## config.mk

```make
export PLATFORM = asap7
export DESIGN_NAME = mux_scan_ctrl
export DESIGN_NICKNAME = d
export VERILOG_FILES = /design/src/rtl/mux_scan_ctrl.sv
export SDC_FILE = /design/constraint.sdc
export NUM_CORES = 1
export LEC_CHECK = 0
export BUFFER_PORTS_ARGS = -buffer_cell BUFx4_ASAP7_75t_R
export CORE_ASPECT_RATIO = 1.5
export CORE_MARGIN = 2.5
export CORE_UTILIZATION = 57
export CORNER = BC
export DETAILED_ROUTE_END_ITERATION = 6
export HOLD_SLACK_MARGIN = 2.0
export PLACE_DENSITY = 0.83
export RECOVER_POWER = 50
export SLEW_MARGIN = 20
export SYNTH_ARGS = -nofsm -noshare
export SYNTH_HDL_FRONTEND = slang
export SYNTH_SLANG_ARGS = --single-unit
```

## constraint.sdc

```tcl
# times in ps, capacitances in fF
create_clock -name clk -period 240 [get_ports clk]
set_input_delay 36 -clock clk [delete_from_list [all_inputs] [get_ports clk]]
set_output_delay 36 -clock clk [all_outputs]
set_load 2 [all_outputs]
```

## src/rtl/mux_scan_ctrl.sv

```systemverilog
// rtl/mux_scan_ctrl.sv - select-mux scan sequencer assembling one parallel frame per scan
// Frames leave over a valid/ready handshake; a lost frame sets the sticky overrun flag.
module mux_scan_ctrl #(
  parameter int NUM_CH = 4,
  parameter int SEL_W  = 2,
  parameter int SETTLE = 0
) (
  input  logic              clk,
  input  logic              rst_n,
  input  logic              start,
  input  logic              continuous,
  input  logic [NUM_CH-1:0] ch_mask,
  output logic [SEL_W-1:0]  sel,
  input  logic              mux_in,
  output logic [NUM_CH-1:0] data,
  output logic              data_valid,
  input  logic              data_ready,
  output logic              busy,
  output logic              overrun
);

  typedef enum logic {IDLE, SCAN} state_t;

  state_t            state_q, state_d;
  logic [SEL_W-1:0]  sel_q, sel_d;
  logic [3:0]        dwell_q, dwell_d;
  logic [NUM_CH-1:0] shadow_q, shadow_d;
  logic [NUM_CH-1:0] mask_q, mask_d;
  logic [NUM_CH-1:0] data_q, data_d;
  logic              valid_q, valid_d;
  logic              busy_q, busy_d;
  logic              overrun_q, overrun_d;

  logic [SEL_W-1:0]  low_idx;
  logic [SEL_W-1:0]  nxt_idx;
  logic              nxt_found;
  logic [NUM_CH-1:0] merged;
  logic              publish;
  logic [NUM_CH-1:0] pub_data;
  logic              clr_ovr;
  logic              consume;

  // Channel search: lowest enabled in the live mask, next enabled above sel in the latched mask.
  always_comb begin
    low_idx   = '0;
    nxt_idx   = '0;
    nxt_found = 1'b0;
    for (int i = NUM_CH - 1; i >= 0; i--) begin
      if (ch_mask[i]) begin
        low_idx = SEL_W'(i);
      end
      if (mask_q[i] && (i > int'(sel_q))) begin
        nxt_idx   = SEL_W'(i);
        nxt_found = 1'b1;
      end
    end
  end

  always_comb begin
    merged         = shadow_q;
    merged[sel_q]  = mux_in;
  end

  always_comb begin
    state_d  = state_q;
    sel_d    = sel_q;
    dwell_d  = dwell_q;
    shadow_d = shadow_q;
    mask_d   = mask_q;
    publish  = 1'b0;
    pub_data = '0;
    clr_ovr  = 1'b0;
    case (state_q)
      IDLE: begin
        if (start) begin
          if (|ch_mask) begin
            mask_d  = ch_mask;
            clr_ovr = 1'b1;
            sel_d   = low_idx;
            dwell_d = '0;
            state_d = SCAN;
          end else begin
            publish  = 1'b1;
            pub_data = '0;
          end
        end
      end
      SCAN: begin
        if (dwell_q == 4'(SETTLE)) begin
          shadow_d = merged;
          dwell_d  = '0;
          if (nxt_found) begin
            sel_d = nxt_idx;
          end else begin
            publish  = 1'b1;
            pub_data = merged & mask_q;
            // Continuous mode picks up the live mask only at the frame boundary.
            if (continuous) begin
              mask_d = ch_mask;
              if (|ch_mask) begin
                sel_d = low_idx;
              end else begin
                sel_d   = '0;
                state_d = IDLE;
              end
            end else begin
              sel_d   = '0;
              state_d = IDLE;
            end
          end
        end else begin
          dwell_d = dwell_q + 4'd1;
        end
      end
      default: state_d = IDLE;
    endcase
  end

  // A publish on the consuming edge replaces the frame without counting as an overrun.
  always_comb begin
    consume   = valid_q & data_ready;
    data_d    = publish ? pub_data : data_q;
    valid_d   = publish | (valid_q & ~consume);
    overrun_d = clr_ovr ? 1'b0 : (overrun_q | (publish & valid_q & ~data_ready));
    busy_d    = (state_d == SCAN);
  end

  always_ff @(posedge clk or negedge rst_n) begin
    if (!rst_n) begin
      state_q   <= IDLE;
      sel_q     <= '0;
      dwell_q   <= '0;
      shadow_q  <= '0;
      mask_q    <= '0;
      data_q    <= '0;
      valid_q   <= 1'b0;
      busy_q    <= 1'b0;
      overrun_q <= 1'b0;
    end else begin
      state_q   <= state_d;
      sel_q     <= sel_d;
      dwell_q   <= dwell_d;
      shadow_q  <= shadow_d;
      mask_q    <= mask_d;
      data_q    <= data_d;
      valid_q   <= valid_d;
      busy_q    <= busy_d;
      overrun_q <= overrun_d;
    end
  end

  assign sel        = sel_q;
  assign data       = data_q;
  assign data_valid = valid_q;
  assign busy       = busy_q;
  assign overrun    = overrun_q;

endmodule

```

## asap7_excerpts/config.mk

```make
# Excerpt of asap7/config.mk
# A value set with ?= is a default, which the design's own settings replace.
export DONT_USE_CELLS          = *x1p*_ASAP7* *xp*_ASAP7*
export DONT_USE_CELLS          += SDF* ICG*
export IO_PLACER_H             ?= M4
export IO_PLACER_V             ?= M5
export PLACE_DENSITY ?= 0.60
export MIN_ROUTING_LAYER       ?= M2
export MIN_CLK_ROUTING_LAYER   ?= M4
export MAX_ROUTING_LAYER       ?= M7
```

## asap7_excerpts/tech.lef

```lef
# Excerpt of asap7/lef/asap7_tech_1x_201209.lef
LAYER M1
  TYPE ROUTING ;
  DIRECTION VERTICAL ;
  PITCH 0.036 ;
  WIDTH 0.018 ;
END M1
LAYER M2
  TYPE ROUTING ;
  DIRECTION HORIZONTAL ;
  WIDTH 0.018 ;
  PITCH 0.045 0.036 ;
END M2
LAYER M3
  TYPE ROUTING ;
  DIRECTION VERTICAL ;
  PITCH 0.036 ;
  WIDTH 0.018 ;
END M3
LAYER M4
  TYPE ROUTING ;
  DIRECTION HORIZONTAL ;
  PITCH 0.048 ;
  WIDTH 0.024 ;
END M4
LAYER M5
  TYPE ROUTING ;
  DIRECTION VERTICAL ;
  PITCH 0.048 ;
  WIDTH 0.024 ;
END M5
LAYER M6
  TYPE ROUTING ;
  DIRECTION HORIZONTAL ;
  PITCH 0.064 ;
  WIDTH 0.032 ;
END M6
LAYER M7
  TYPE ROUTING ;
  DIRECTION VERTICAL ;
  PITCH 0.064 ;
  WIDTH 0.032 ;
  TYPE ROUTING ;
  DIRECTION VERTICAL ;
END M7
# Excerpt of asap7/lef/asap7sc7p5t_28_R_1x_220121a.lef
SITE asap7sc7p5t
  CLASS CORE ;
  SIZE 0.054 BY 0.270 ;
END asap7sc7p5t
```

## asap7_excerpts/setRC.tcl

```tcl
# Excerpt of asap7/setRC.tcl
# Resistance in kohm and capacitance in fF, per um of wire. Final timing uses extracted values instead.
set_layer_rc -layer M2 -resistance 4.62311E-02 -capacitance 1.84542E-01
set_layer_rc -layer M3 -resistance 3.63251E-02 -capacitance 1.53955E-01
set_layer_rc -layer M4 -resistance 2.03083E-02 -capacitance 1.89434E-01
set_layer_rc -layer M5 -resistance 1.93005E-02 -capacitance 1.71593E-01
set_layer_rc -layer M6 -resistance 1.18619E-02 -capacitance 1.76146E-01
set_layer_rc -layer M7 -resistance 1.25311E-02 -capacitance 1.47030E-01
set_wire_rc -signal -resistance 3.23151E-02 -capacitance 1.73323E-01
set_wire_rc -clock -resistance 5.13971E-02 -capacitance 1.44549E-01
```

## asap7_excerpts/cells.lib

```liberty
/* An excerpt, not the whole library; the values are those that the flow read. It holds, for a
   selection of cell families, the type with the most total area after synthesis (run 1). It also
   covers part of the worst setup path after layout (run 1). Some of that path's arcs have their
   delay table, with only the index points near the path's slews and loads. Where several tables fit
   an arc's edges, the slowest sets its delay; tables that set no delay on this path are left out.
   All files have the units and conditions of the first. Other cells, attributes and tables are
   omitted. */
/* asap7/lib/NLDM/asap7sc7p5t_AO_RVT_FF_nldm_211120.lib.gz */
library (asap7sc7p5t_AO_RVT_FF_nldm_211120) {
  delay_model : table_lookup;
  capacitive_load_unit (1,ff);
  leakage_power_unit : "1pW";
  time_unit : "1ps";
  voltage_unit : "1V";
  nom_temperature : 0;
  nom_voltage : 0.77;
  operating_conditions (PVT_0P77V_0C) {
    process : 1;
    temperature : 0;
    voltage : 0.77;
  }
  lu_table_template (delay_template_7x7_x1) {
    variable_1 : input_net_transition;
    variable_2 : total_output_net_capacitance;
  }
  cell (AO222x2_ASAP7_75t_R) {
    area : 0.17496;
    pin (Y) {
      direction : output;
      function : "(A1 * A2) + (B1 * B2) + (C1 * C2)";
      timing () {
        related_pin : "A1";
        timing_sense : positive_unate;
        timing_type : combinational;
        when : "(A2 * B1 * !B2 * C1 * !C2)";
        cell_fall (delay_template_7x7_x1) {
          index_1 ("20, 40, 80");
          index_2 ("5.76, 11.52");
          values ( \
            "40.9354, 49.1077", \
            "44.0787, 52.2299", \
            "49.4613, 57.7833" \
          );
        }
      }
    }
    pin (A1) {
      direction : input;
      capacitance : 0.612009;
    }
    pin (A2) {
      direction : input;
      capacitance : 0.577875;
    }
    pin (B1) {
      direction : input;
      capacitance : 0.608173;
    }
    pin (B2) {
      direction : input;
      capacitance : 0.561761;
    }
    pin (C1) {
      direction : input;
      capacitance : 0.652363;
    }
    pin (C2) {
      direction : input;
      capacitance : 0.609353;
    }
  }
}
/* asap7/lib/NLDM/asap7sc7p5t_INVBUF_RVT_FF_nldm_220122.lib.gz */
library (asap7sc7p5t_INVBUF_RVT_FF_nldm_211120) {
  lu_table_template (delay_template_7x7_x1) {
    variable_1 : input_net_transition;
    variable_2 : total_output_net_capacitance;
  }
  cell (INVx5_ASAP7_75t_R) {
    area : 0.10206;
    pin (Y) {
      direction : output;
      function : "!A";
      timing () {
        related_pin : "A";
        timing_sense : negative_unate;
        timing_type : combinational;
        cell_rise (delay_template_7x7_x1) {
          index_1 ("40, 80");
          index_2 ("2.88, 5.76, 11.52");
          values ( \
            "10.2751, 13.7184, 19.1328", \
            "13.8298, 18.3732, 25.7223" \
          );
        }
      }
    }
    pin (A) {
      direction : input;
      capacitance : 3.22842;
    }
  }
}
/* asap7/lib/NLDM/asap7sc7p5t_OA_RVT_FF_nldm_211120.lib.gz */
library (asap7sc7p5t_OA_RVT_FF_nldm_211120) {
  cell (OA21x2_ASAP7_75t_R) {
    area : 0.10206;
    leakage_power () {
      value : 118.393;
    }
    pin (Y) {
      direction : output;
      function : "(A1 * B) + (A2 * B)";
    }
    pin (A1) {
      direction : input;
      capacitance : 0.618357;
    }
    pin (A2) {
      direction : input;
      capacitance : 0.64849;
    }
    pin (B) {
      direction : input;
      capacitance : 0.636321;
    }
  }
}
/* asap7/lib/NLDM/asap7sc7p5t_SIMPLE_RVT_FF_nldm_211120.lib.gz */
library (asap7sc7p5t_SIMPLE_RVT_FF_nldm_250407) {
  lu_table_template (delay_template_7x7) {
    variable_1 : input_net_transition;
    variable_2 : total_output_net_capacitance;
  }
  cell (NAND2x1_ASAP7_75t_R) {
    area : 0.08748;
    pin (Y) {
      direction : output;
      function : "(!A) + (!B)";
      timing () {
        related_pin : "B";
        timing_sense : negative_unate;
        timing_type : combinational;
        cell_rise (delay_template_7x7) {
          index_1 ("10, 20, 40, 80");
          index_2 ("0.72, 1.44");
          values ( \
            "7.80387, 9.91639", \
            "10.0462, 12.84", \
            "13.3297, 16.99", \
            "18.2496, 23.0692" \
          );
        }
      }
    }
    pin (A) {
      direction : input;
      capacitance : 1.07898;
    }
    pin (B) {
      direction : input;
      capacitance : 1.08055;
    }
  }
  cell (OR3x1_ASAP7_75t_R) {
    area : 0.08748;
    cell_leakage_power : 72.8067;
    leakage_power () {
      value : 72.8067;
    }
    pin (Y) {
      direction : output;
      function : "(A) + (B) + (C)";
    }
    pin (A) {
      direction : input;
      capacitance : 0.653695;
    }
    pin (B) {
      direction : input;
      capacitance : 0.613187;
    }
    pin (C) {
      direction : input;
      capacitance : 0.646268;
    }
  }
}
/* asap7/lib/NLDM/asap7sc7p5t_SEQ_RVT_FF_nldm_220123.lib */
library (asap7sc7p5t_SEQ_RVT_FF_nldm_220123) {
  lu_table_template (delay_template_7x7) {
    variable_1 : input_net_transition;
    variable_2 : total_output_net_capacitance;
  }
  cell (DFFASRHQNx1_ASAP7_75t_R) {
    area : 0.37908;
    leakage_power () {
      value : 190.671;
    }
    pin (QN) {
      direction : output;
      function : "IQN";
      timing () {
        related_pin : "CLK";
        timing_sense : non_unate;
        timing_type : rising_edge;
        cell_fall (delay_template_7x7) {
          index_1 ("10, 20, 40");
          index_2 ("5.76, 11.52");
          values ( \
            "57.9249, 73.4601", \
            "60.73, 76.2625", \
            "64.8754, 80.4174" \
          );
        }
      }
    }
    pin (CLK) {
      direction : input;
      capacitance : 0.503152;
    }
    pin (D) {
      direction : input;
      capacitance : 0.623429;
    }
    pin (RESETN) {
      direction : input;
      capacitance : 0.802909;
    }
    pin (SETN) {
      direction : input;
      capacitance : 1.16446;
    }
    ff (IQN,IQNN) {
      clear : "!SETN";
      clocked_on : "CLK";
      next_state : "!D";
      preset : "!RESETN";
    }
  }
}
```

-- After elaboration in Yosys (flattened, before gate mapping)
Cells that the tools add are included.
- reduce and logical (&&, ||, !) cells: 10
- magnitude comparators: 5
- equal/unequal tests: 5
- $add $sub $neg: 1
- bitwise logic cells: 10
- mux-type cells: 46
- operator list (cell ; number):
    4-bit 2-to-1 mux ; 10
    2-bit 2-to-1 mux ; 13
    4-bit one-hot mux with 2 select lines ; 3
    1-bit 2-to-1 mux ; 15
    2-bit != test (second input constant) ; 4
    5-bit AND reduction ; 1
    4-bit by 1-bit adder with 4-bit output (second input constant) ; 1
    1-bit AND ; 4
    4-bit AND ; 1
    4-bit bitwise mux ; 1
    2-bit greater-than comparator (first input constant) ; 2
    1-bit logical AND ; 4
    4-bit zero test ; 1
    1-bit one-hot mux with 2 select lines ; 2
    2-bit one-hot mux with 2 select lines ; 1
    2-bit AND reduction ; 2
    4-bit OR reduction ; 1
    2-bit by 3-bit < comparator with 1-bit output (second input constant) ; 1
    1-bit inverter ; 3
    3-bit AND reduction ; 1
    1-bit demux with 2-bit select ; 1
    2-bit by 1-bit >= comparator with 1-bit output (second input constant) ; 1
    1-bit by 2-bit greater-than comparator with 1-bit output (first input constant) ; 1
    2-bit by 1-bit != test with 1-bit output (second input constant) ; 1
    1-bit bitwise OR ; 2
- output and inout port bits: 9
- word-level logic and storage cells: 85
- register bits: 21
- bits of input ports: 10

-- Depth between registers and ports, before layout
Gate-level depths: netlist (run 1).
- depth in word-level cells: 12
- mapped depth: 7
- gate-level depth less buffers: 5

-- Worst setup path after synthesis (run 1)
No wires, ideal clock.
- path kind: register to register
- from: register dwell_q[2]
- to: register mask_q[1]
- setup time: 14.7 ps
- required time: 225.3 ps
- clock period less this slack: 177.5 ps
- stages on the path, launching flop included: 7
- arrival time: 162.9 ps
- buffers on the path: 1
- path slack: 62.5 ps
- cell sequence: DFFASRHQNx1 -> AND3x4 -> NAND3x2 -> AO222x2 -> BUFx6f -> NAND2x1 -> OA21x2
- longest elaborated chain between the ends: 3
- ends and longest elaborated chain (item ; RTL line ; text):
    start, declared ; 26 ; logic [3:0] dwell_q, dwell_d;
    start signal, assigned ; 142 ; dwell_q <= dwell_d;
    4-bit zero test ; 89 ; if (dwell_q == 4'(SETTLE)) begin
    2-bit by 1-bit != test with 1-bit output (no source line) ; n/a ;
    5-bit AND reduction (no source line) ; n/a ;
    end signal, assigned ; 144 ; mask_q <= mask_d;
    end, declared ; 28 ; logic [NUM_CH-1:0] mask_q, mask_d;
Every way passes these cells.
A chain may end at the register's enable or synchronous reset.

-- Cells and area after synthesis (run 1), for the excerpt's cell types
- instances and area (cell type ; number ; total area (um^2)):
    DFFASRHQNx1 ; 21 ; 7.961
    OR3x1 ; 14 ; 1.225
    OA21x2 ; 10 ; 1.021
    NAND2x1 ; 11 ; 0.962
    AO222x2 ; 1 ; 0.175
    INVx5 ; 1 ; 0.102
    other types (24) ; 75 ; 7.246
    total ; 133 ; 18.692

-- Slew, load and delay along the final worst setup path (run 1)
With extracted wires. A load is pins plus wire; the timer also models wire resistance, so a delay can differ from the table's value at that load.
- path kind: register to register
- clock arrival at the launching flip-flop: 34.6 ps
- arc by arc (cell type ; timing arc ; edges ; input wire delay (ps) ; input slew (ps) ; output load (fF) ; arc delay (ps) ; arrival at the output (ps)):
    DFFASRHQNx1 ; CLK -> QN ; rise -> fall ; 0.0 ; 26.8 ; 9.00 ; 70.4 ; 105.0
    INVx5 ; A -> Y ; fall -> rise ; 0.9 ; 58.8 ; 10.01 ; 19.8 ; 125.6
    NAND3x2 ; B -> Y ; rise -> fall ; 1.6 ; 28.4 ; 6.38 ; 15.7 ; 143.0
    AO222x2 ; A1 -> Y ; fall -> fall ; 0.5 ; 30.8 ; 8.00 ; 45.1 ; 188.7
    NAND2x1 ; B -> Y ; fall -> rise ; 1.4 ; 29.8 ; 1.07 ; 13.2 ; 203.2
    OA21x2 ; B -> Y ; rise -> rise ; 0.2 ; 15.1 ; 0.72 ; 16.8 ; 220.1
- arrival time: 220.2 ps
- required time: 262.8 ps
- path slack: 42.6 ps

==> results of run 1 <==
-- report_power, final --
part	leakage (nW)	total [W]	internal [W]	switching, W
Clock	0.359	0.0000860	0.0000452	0.0000407
Combinational	8.66	0.000439	0.000232	0.000207
Sequential	2.50	0.000314	0.000225	0.0000885
Total	11.5	0.000839	0.000503	0.000336
-- routing by layer --
layer	global-route usage, %	wire [µm]
M5	1.08	10
M6	0	0
M4	1.80	34
M2	6.91	114
M3	8.64	197
M7	0	0
-- worst register-to-register path, stage by stage, from the launching register on --
cell and delay [ps]:
DFFASRHQNx1 70, INVx5 21, NAND3x2 17, AO222x2 46
NAND2x1 15, OA21x2 17
-- area by class of cell --
type,instances,area (µm²),area share (%)
flip-flops and latches,21,7.96,35.1
inverters,16,0.787,3.47
repair buffers,19,1.90,8.35
tie cells,21,0.919,4.05
well taps,50,1.46,6.43
multi-input cells,89,9.21,40.6
clock buffers,4,0.452,1.99
-- sequential cells by signal, indices dropped and copies added (netlist names) --
register	cells
mask_q	4
data_valid	1
shadow_q	4
sel	2
overrun	1
busy	1
data	4
dwell_q	4
-- cell usage after synthesis --
library cell / count / area share, %
NAND3x2: 1 / 1.6
AND3x4: 1 / 1.1
NOR2x1: 7 / 3.3
NOR3x1: 1 / 0.86
OA21x2: 10 / 5.5
INVx5: 1 / 0.55
AND3x1: 3 / 1.4
NAND3x1: 1 / 0.86
AOI22x1: 2 / 1.6
OR2x2: 1 / 0.47
TIEHIx1: 1 / 0.23
OA211x2: 2 / 1.2
AO32x1: 2 / 1.2
AO222x2: 1 / 0.94
BUFx6f: 3 / 2.3
OAI22x1: 1 / 0.78
OR3x1: 14 / 6.6
INVx1: 13 / 3.0
OAI21x1: 3 / 1.9
NAND2x1: 11 / 5.1
BUFx3: 2 / 0.94
AO21x1: 11 / 5.1
INVx2: 2 / 0.62
BUFx2: 1 / 0.39
AND2x2: 9 / 4.2
AOI221x1: 1 / 1.1
AO221x1: 1 / 0.78
AOI21x1: 5 / 3.1
DFFASRHQNx1: 21 / 43
OR4x2: 1 / 0.62
-- path summary, 6_finish.rpt --
check	from	endpoint	cells past startpoint
worst min register to register	shadow_q[3]	shadow_q[3]	1
worst max register to register	busy	mask_q[0]	5
worst min-delay path	rst_n	sel[1]	1
max in group asynchronous	rst_n	dwell_q[2]	1
min in group clk	ch_mask[0]	mask_q[0]	2
worst max-delay path	busy	mask_q[0]	5
-- stage by stage --
stage / util, % / hold slack (ps) / cell area, µm² / total power (W) / worst slack, ps
after global placement: 71.9 / 41.5 / 22.3 / 0.000752 / 51.1
after floorplan: - / 19.1 / 19.6 / 0.000684 / 62.5
after CTS: 73.3 / 3.12 / 22.7 / 0.000842 / 44.6
after detailed placement: 71.9 / 42.4 / 22.3 / 0.000759 / 48.9
after global routing: 73.2 / 6.27 / 22.7 / 0.000870 / 37.6
final: 73.2 / 5.92 / 22.7 / 0.000839 / 42.6
-- logic make-up after synthesis --
group | count (synthesis)
and+or+nand+nor | 50
buffers and inverters | 22
DFF | 21
other | 1
AOI/OAI and AO/OA | 39
-- cells in the final DEF (no fill, tap or decap) --
| master | count |
|---|---|
| OR3x1 | 14 |
| AO222x2 | 1 |
| AO21x1 | 11 |
| BUFx12 | 1 |
| OAI21x1 | 3 |
| NAND3x1 | 1 |
| NAND2x1 | 11 |
| AND2x2 | 9 |
| INVx5 | 1 |
| DFFASRHQNx1 | 21 |
| OR2x2 | 1 |
| BUFx3 | 1 |
| AOI21x1 | 5 |
| AOI221x1 | 1 |
| BUFx2 | 4 |
| OR4x2 | 1 |
| AND3x1 | 3 |
| NOR2x1 | 7 |
| BUFx4 | 17 |
| TIEHIx1 | 21 |
| AO32x1 | 2 |
| OA211x2 | 2 |
| NOR3x1 | 1 |
| NAND3x2 | 1 |
| AOI22x1 | 2 |
| OA21x2 | 10 |
| AO221x1 | 1 |
| INVx2 | 2 |
| INVx1 | 13 |
| OAI22x1 | 1 |
| AND3x4 | 1 |
==> flow_metrics.tcl, run 1 <==
set metrics [dict create \
    status "finished clean" \
    finalCritPeriodShare_pct 82.2 \
    cts.sinks 21 \
    cts-root-buf "BUFx2" \
    grt_overflow 0 \
    vias 1281 \
    area_growth_pct 21.4 \
    clkTransAtPathRegs_ps 27 \
    cts_tree "done" \
    final-instance-count-excl-fill 220 \
    gp_congestion 0.501 \
    synth_warnings 1 \
    die_y_um 12.0 \
    netlist_area_um2 18.7 \
    start_kind "register" \
    hold_class "in2async" \
    rrSetupSlack_ps 43 \
    path_buf_inv 1 \
    power.leakage_nw 11.5 \
    core_area_um2 31.0 \
    rows 25 \
    path_max_fanout 10 \
    clock_latency_ps 35 \
    grt_first_pass_wirelength_um 583 \
    drive_gt1_share_pct 30.6 \
    h-tree-depth 1 \
    peakVddDrop_mv 9.92 \
    min_period_ps 197 \
    fin_worst_skew_ps 2.90 \
    ant_nets 0 \
    path_cells "INVx5 > NAND3x2 > AO222x2 > NAND2x1 > OA21x2" \
    fillCellCount 162 \
    crit_path_max_incr_delay_ps 70 \
    hold_viol 0 \
    cts_buffer_depth 2 \
    worst_path_max_delay_cell "DFFASRHQNx1" \
    start_util_pct 60.3 \
    drv_slew 0 \
    gr-usage-all-layers_pct 3.85 \
    drv_cap 0 \
    syn_inst 133 \
    placedCellCount 216 \
    drt_wl_total_um 357 \
    syn_area_per_cell_um2 0.141 \
    grt_max_degree 22 \
    crit_family "flip-flops" \
    max_slew.worst_pin.slew_ps 65.3 \
    antenna_cells 0 \
    ios 19 \
    viasPerCell 5.82 \
    synth.distinct_cells 30 \
    powerDensity_nw_per_um2 37000 \
    end_kind "register" \
    synth_comb_area_leader "simple AND/OR/NAND/NOR gates" \
    die_w_um 9.68 \
    arrival_ps 220 \
    rsz0062_at_grt "false" \
    final_nets 181 \
    slew_headroom_pct 79.6 \
    post-dp-hpwl_um 300 \
    synth_xor_area_share_pct 0 \
    drcViolationCount 0 \
    yosys.area_share.simple_pct 26.1 \
    totalNegativeSetupSlack_ps 0 \
    grt_pass1_vias 1250 \
    wl_per_cell_um 1.62 \
    synth_fa_ha_area_share_pct 0 \
    cts_buffers 3 \
    fmax_ghz 5.07 \
    crit_type "reg2reg" \
    cts_resized 0 \
    drt_iter0_markers 23 \
    setup_viol_count_final 0 \
    io_buffers 18 \
    synth-compound-area-share_pct 23.2 \
    ys_seq_area_share_pct 42.6 \
    dr.pass1.iters 3 \
    postCtsSetupRepairBufs 0 \
    hold_buffers 0 \
    crit_required_ps 263 \
    dieArea_um2 116 \
    synth.ff_latch_count 21 \
]
Power figures use the tool's default switching activity.
==> run 2: changes to the inputs <==
Settings changed: ABC_AREA set to 1, CORE_UTILIZATION 57 to 58, PLACE_DENSITY 0.83 to 0.84.
Clock period 240 ps to 195 ps, I/O delays scaled along.
==> flow_metrics.tcl, run 2 <==
set metrics [dict create \
    status "finished clean" \
    viasPerCell 5.24 \
    cts_buffer_depth 2 \
    final_common_cell "INVx1" \
    area_growth_pct 24.3 \
    crit_family "buffers and inverters" \
    dr.pass1.iters 2 \
    io_buffers 18 \
    yosys.area_share.simple_pct 30.6 \
    synth_area_leaders "DFFASRHQNx1 41%, NOR2x1 9.0%, NAND2x1 7.6%" \
    fmax_ghz 5.41 \
    p_int_w 0.000527 \
    netlist_area_um2 19.5 \
    clkTransAtPathRegs_ps 27 \
    async_flop_share_pct 100 \
    drv_slew 0 \
    synth_common_cells "22 x INVx1, 21 x DFFASRHQNx1, 20 x NOR2x1" \
    power.leakage_nw 11.6 \
    vias 1246 \
    slew_headroom_pct 78.5 \
    yosys_most_used_dff "DFFASRHQNx1" \
    p_sw_w 0.000462 \
    synth_xor_area_share_pct 0.821 \
    drcViolationCount 0 \
    hold-worst-slack_ps 11.3 \
    crit_required_ps 166 \
    drt_iter0_markers 14 \
    cts-root-buf "BUFx2" \
    rsz0062_at_grt "false" \
    combPwrFrac_pct 61.4 \
    fin_worst_skew_ps 3.13 \
    drive_gt1_share_pct 26.1 \
    hold_class "in2async" \
    drv_cap 0 \
    synth_comb_area_leader "simple AND/OR/NAND/NOR gates" \
    ff2ff_path_depth 8 \
    min_period_ps 185 \
    final_nets 199 \
    rr_startpoint "dwell_q[0]" \
    synth.most_common_cell "INVx1" \
    die_w_um 9.74 \
    p_seq_share_pct 27.8 \
    grt_max_degree 22 \
    worst-path-stages 3 \
    ios 19 \
    setup_viol_count_final 0 \
    gp_congestion 0.486 \
    peakVddDrop_mv 13.9 \
    cts_buffers 3 \
    switching_share_pct 46.7 \
    finalCritPeriodShare_pct 94.8 \
    gr-usage-all-layers_pct 3.59 \
    grt_pass1_vias 1257 \
    max_slew.worst_pin.slew_ps 68.7 \
    rows 25 \
    start_kind "register" \
    synth.ff_latch_count 21 \
    start_util_pct 61.6 \
    arrival_ps 156 \
    path_buf_inv 3 \
    syn_area_per_cell_um2 0.137 \
    post-dp-hpwl_um 290 \
    worstSetupStartpoint "sel[1]" \
    dieArea_um2 118 \
    p_clk_share_pct 10.8 \
    netlist.area_leader.share_pct 40.7 \
    synth-compound-area-share_pct 19.6 \
    core_area_um2 31.7 \
    end_kind "primary output" \
    r2r-end "mask_q[2]" \
    synth_warnings 1 \
    crit_path_end "sel[1]" \
    yosysTopAreaCell "DFFASRHQNx1" \
    crit_type "reg2out" \
    syn_inst 143 \
    wl_per_cell_um 1.42 \
    rrSetupSlack_ps 14 \
    synth.distinct_cells 27 \
    report.power.total_w 0.000989 \
    cts.sinks 21 \
    ys_seq_area_share_pct 40.7 \
    crit_path_max_incr_delay_ps 60 \
    totalNegativeSetupSlack_ps 0 \
    synth_fa_ha_area_share_pct 0 \
    path_max_fanout 5 \
    antenna_cells 0 \
    cts_tree "done" \
    worst_path_max_delay_cell "DFFASRHQNx1" \
    powerDensity_nw_per_um2 40700 \
    die_y_um 12.1 \
    hold_viol 0 \
    drt_wl_total_um 338 \
    path_cells "BUFx3 > INVx1 > BUFx4" \
    grt_overflow 0 \
    h-tree-depth 1 \
    clock_latency_ps 35 \
    grt_first_pass_wirelength_um 575 \
    ant_nets 0 \
    layout_common_cells "23 x INVx1, 21 x DFFASRHQNx1, 21 x TIEHIx1, 20 x NOR2x1" \
]
[run 2: cell types whose count changed in the layout (fill, tap and decap cells not counted), sizes merged, moves of 3 or more]
cell   change
NOR2      +14
OR3       -14
NAND2     +12
INV        +9
OA21       -6
BUF        +5
AND2       -4
NAND3      +4
OAI21      +4
OAI22      +3
[run 2: cell type report]
class	count	area [µm²]
sequential	21	7.96
tap	50	1.46
tie	21	0.919
clock buffer	4	0.452
inverter	25	1.21
timing repair buffer	24	2.32
fill	182	7.44
multi-input combinational	93	9.96
[run 2: routing by layer]
metal	GRT usage (%)	wire length, µm
M2	6.71	120
M3	8.22	184
M4	1.58	29
M5	0.609	4
M6	0	0
M7	0	0
[run 2: power by group through the flow]
stage / logic, W / registers, W / clock network, W
finish: 0.000607 / 0.000275 / 0.000107
global placement: 0.000585 / 0.000285 / 0
detailed placement: 0.000592 / 0.000288 / 0
floorplan: 0.000517 / 0.000263 / 0
global route: 0.000636 / 0.000279 / 0.000113
CTS: 0.000595 / 0.000283 / 0.000107
[run 2: worst min path at each step]
stage,end,cells after the start,slack (ps),from
global route,sel[0],2,11,rst_n
floorplan,busy,0,12,rst_n
CTS,shadow_q[1],2,8,rst_n
detailed placement,data[1],1,38,data[1]
global placement,data[3],1,37,data[3]
finish,sel[0],2,11,rst_n
[run 2: worst register-to-register path: cells and delay by family (launching register included)]
family | cells | stage delay, ps
and+or+nand+nor | 5 | 77
DFF | 1 | 56
buffers and inverters | 2 | 24
AOI/OAI and AO/OA | 1 | 12
[run 2: cell families (layout without fill, tap and decap cells)]
| group | after synthesis | count (layout) |
|---|---|---|
| AOI/OAI and AO/OA | 34 | 34 |
| xor gates and xnor gates | 1 | 1 |
| buffers and inverters | 28 | 53 |
| DFF | 21 | 21 |
| other | 1 | 21 |
| and+or+nand+nor | 58 | 58 |
[run 2: through the flow]
step | utilization (%) | cell area (µm²) | worst slack [ps] | cells
after global routing | 76.6 | 24.3 | 5.34 | 238
after floorplan | - | 20.4 | 20.3 | 163
after detailed placement | 74.5 | 23.6 | 17.0 | 231
final | 76.6 | 24.3 | 10.1 | 238
after CTS | 76.1 | 24.1 | 7.35 | 236
after global placement | 74.5 | 23.6 | 20.8 | 231
[run 2: timing repair]
item,in CTS,in global routing
endpoints found under the hold margin,21,0
setup endpoints to repair,0,1
hold buffers,1,0
gates resized for setup,0,0
setup buffers,0,2
==> run 3: changes to the inputs <==
Settings changed: ABC_AREA 1 to not set, CORE_UTILIZATION 58 to 57, PLACE_DENSITY 0.84 to 0.83, SLEW_MARGIN 20 to not set.
==> flow_metrics.tcl, run 3 (synthesis results as in run 1) <==
set metrics [dict create \
    fillCellCount 174 \
    path_max_fanout 8 \
    crit_required_ps 166 \
    status "finished clean" \
    post-dp-hpwl_um 324 \
    final_nets 193 \
    grt_overflow 0 \
    cts_resized 0 \
    drt_iter0_markers 24 \
    dr.pass1.iters 3 \
    finalCritPeriodShare_pct 95.8 \
    worst_path_max_delay_cell "DFFASRHQNx1" \
    setup_viol_count_final 0 \
    grt_max_degree 22 \
    drcViolationCount 0 \
    layout_common_cells "21 x DFFASRHQNx1, 21 x TIEHIx1, 17 x BUFx4, 14 x OR3x1, 13 x INVx1" \
    rsz0062_at_grt "false" \
    arrival_ps 158 \
    postCtsSetupRepairBufs 0 \
    final-instance-count-excl-fill 232 \
    totalNegativeSetupSlack_ps 0 \
    power.leakage_nw 12.3 \
    vias 1368 \
    slew_headroom_pct 79.6 \
    h-tree-depth 1 \
    hold_viol 0 \
    end_kind "primary output" \
    drt_wl_total_um 391 \
    min_period_ps 187 \
    io_buffers 18 \
    clkTransAtPathRegs_ps 27 \
    gp_congestion 0.512 \
    path_cells "INVx2 > BUFx3 > BUFx4" \
    start_kind "register" \
    multiInputGateArea_um2 9.21 \
    die_y_um 12.0 \
    viasPerCell 5.90 \
    ant_nets 0 \
    drv_slew 0 \
    grt_first_pass_wirelength_um 641 \
    start_util_pct 60.3 \
    hold_buffers 1 \
    antenna_cells 0 \
    die_w_um 9.68 \
    drive_gt1_share_pct 35.2 \
    peakVddDrop_mv 10.7 \
    fmax_ghz 5.35 \
    placedCellCount 227 \
    core_area_um2 31.0 \
    fin_worst_skew_ps 3.10 \
    regArea_um2 7.96 \
    crit_path_max_incr_delay_ps 68 \
    ff2ff_path_depth 6 \
    gr-usage-all-layers_pct 4.19 \
    powerDensity_nw_per_um2 45200 \
    grt_pass1_vias 1355 \
    area_growth_pct 26.4 \
    crit_type "reg2out" \
    wl_per_cell_um 1.69 \
    cts_tree "done" \
    hold_class "in2async" \
    ios 19 \
    max_slew.worst_pin.slew_ps 65.2 \
    rows 25 \
    cts.sinks 21 \
    cts_buffers 3 \
    cts-root-buf "BUFx2" \
    dieArea_um2 116 \
    hold-worst-slack_ps 10.9 \
    clock_latency_ps 35 \
    cts_buffer_depth 2 \
    drv_cap 0 \
]
-- run 3: per-layer routing --
metal | track usage, % | wire, µm
M2 | 7.51 | 121
M3 | 9.45 | 217
M4 | 1.69 | 39
M5 | 1.42 | 13
M6 | 0 | 0
M7 | 0 | 0
-- run 3: where the power goes --
part	switching, W	internal (W)
logic	0.000299	0.000334
clock network	0.0000496	0.0000275
registers	0.0000818	0.000277
-- run 3: area by class of cell --
class,instances,area share (%)
tap,50,6.17
sequential,21,33.7
tie,21,3.89
clock buffer,4,1.23
inverter,16,3.33
multi-input combinational,89,39.0
timing repair buffer,31,12.7
-- run 3: through the flow --
step,area [µm²],utilization (%),worst slack [ps],power (W)
3_5_place_dp,23.3,75.2,12.8,0.000995
5_1_grt,23.6,76.2,3.09,0.00111
2_1_floorplan,19.6,-,17.5,0.000842
6_report,23.6,76.2,8.09,0.00107
4_1_cts,23.6,76.3,8.24,0.00107
3_3_place_gp,23.3,75.2,14.6,0.000984
-- run 3: path summary, 6_finish.rpt --
| kind | startpoint | to | slack (ps) |
|---|---|---|---|
| setup / recovery | sel[1] | sel[1] | 8 |
| hold / removal | rst_n | sel[0] | 11 |
| setup reg to reg | sel[1] | data[1] | 9 |
| hold reg to reg | shadow_q[3] | shadow_q[3] | 41 |
| max in group asynchronous | rst_n | overrun | 170 |
| min in group clk | ch_mask[0] | mask_q[0] | 13 |
-- run 3: worst max-delay path, delay by kind of cell, from the launching register on --
kind	cells	cell delay, ps
flops	1	68
buf+inv	3	53
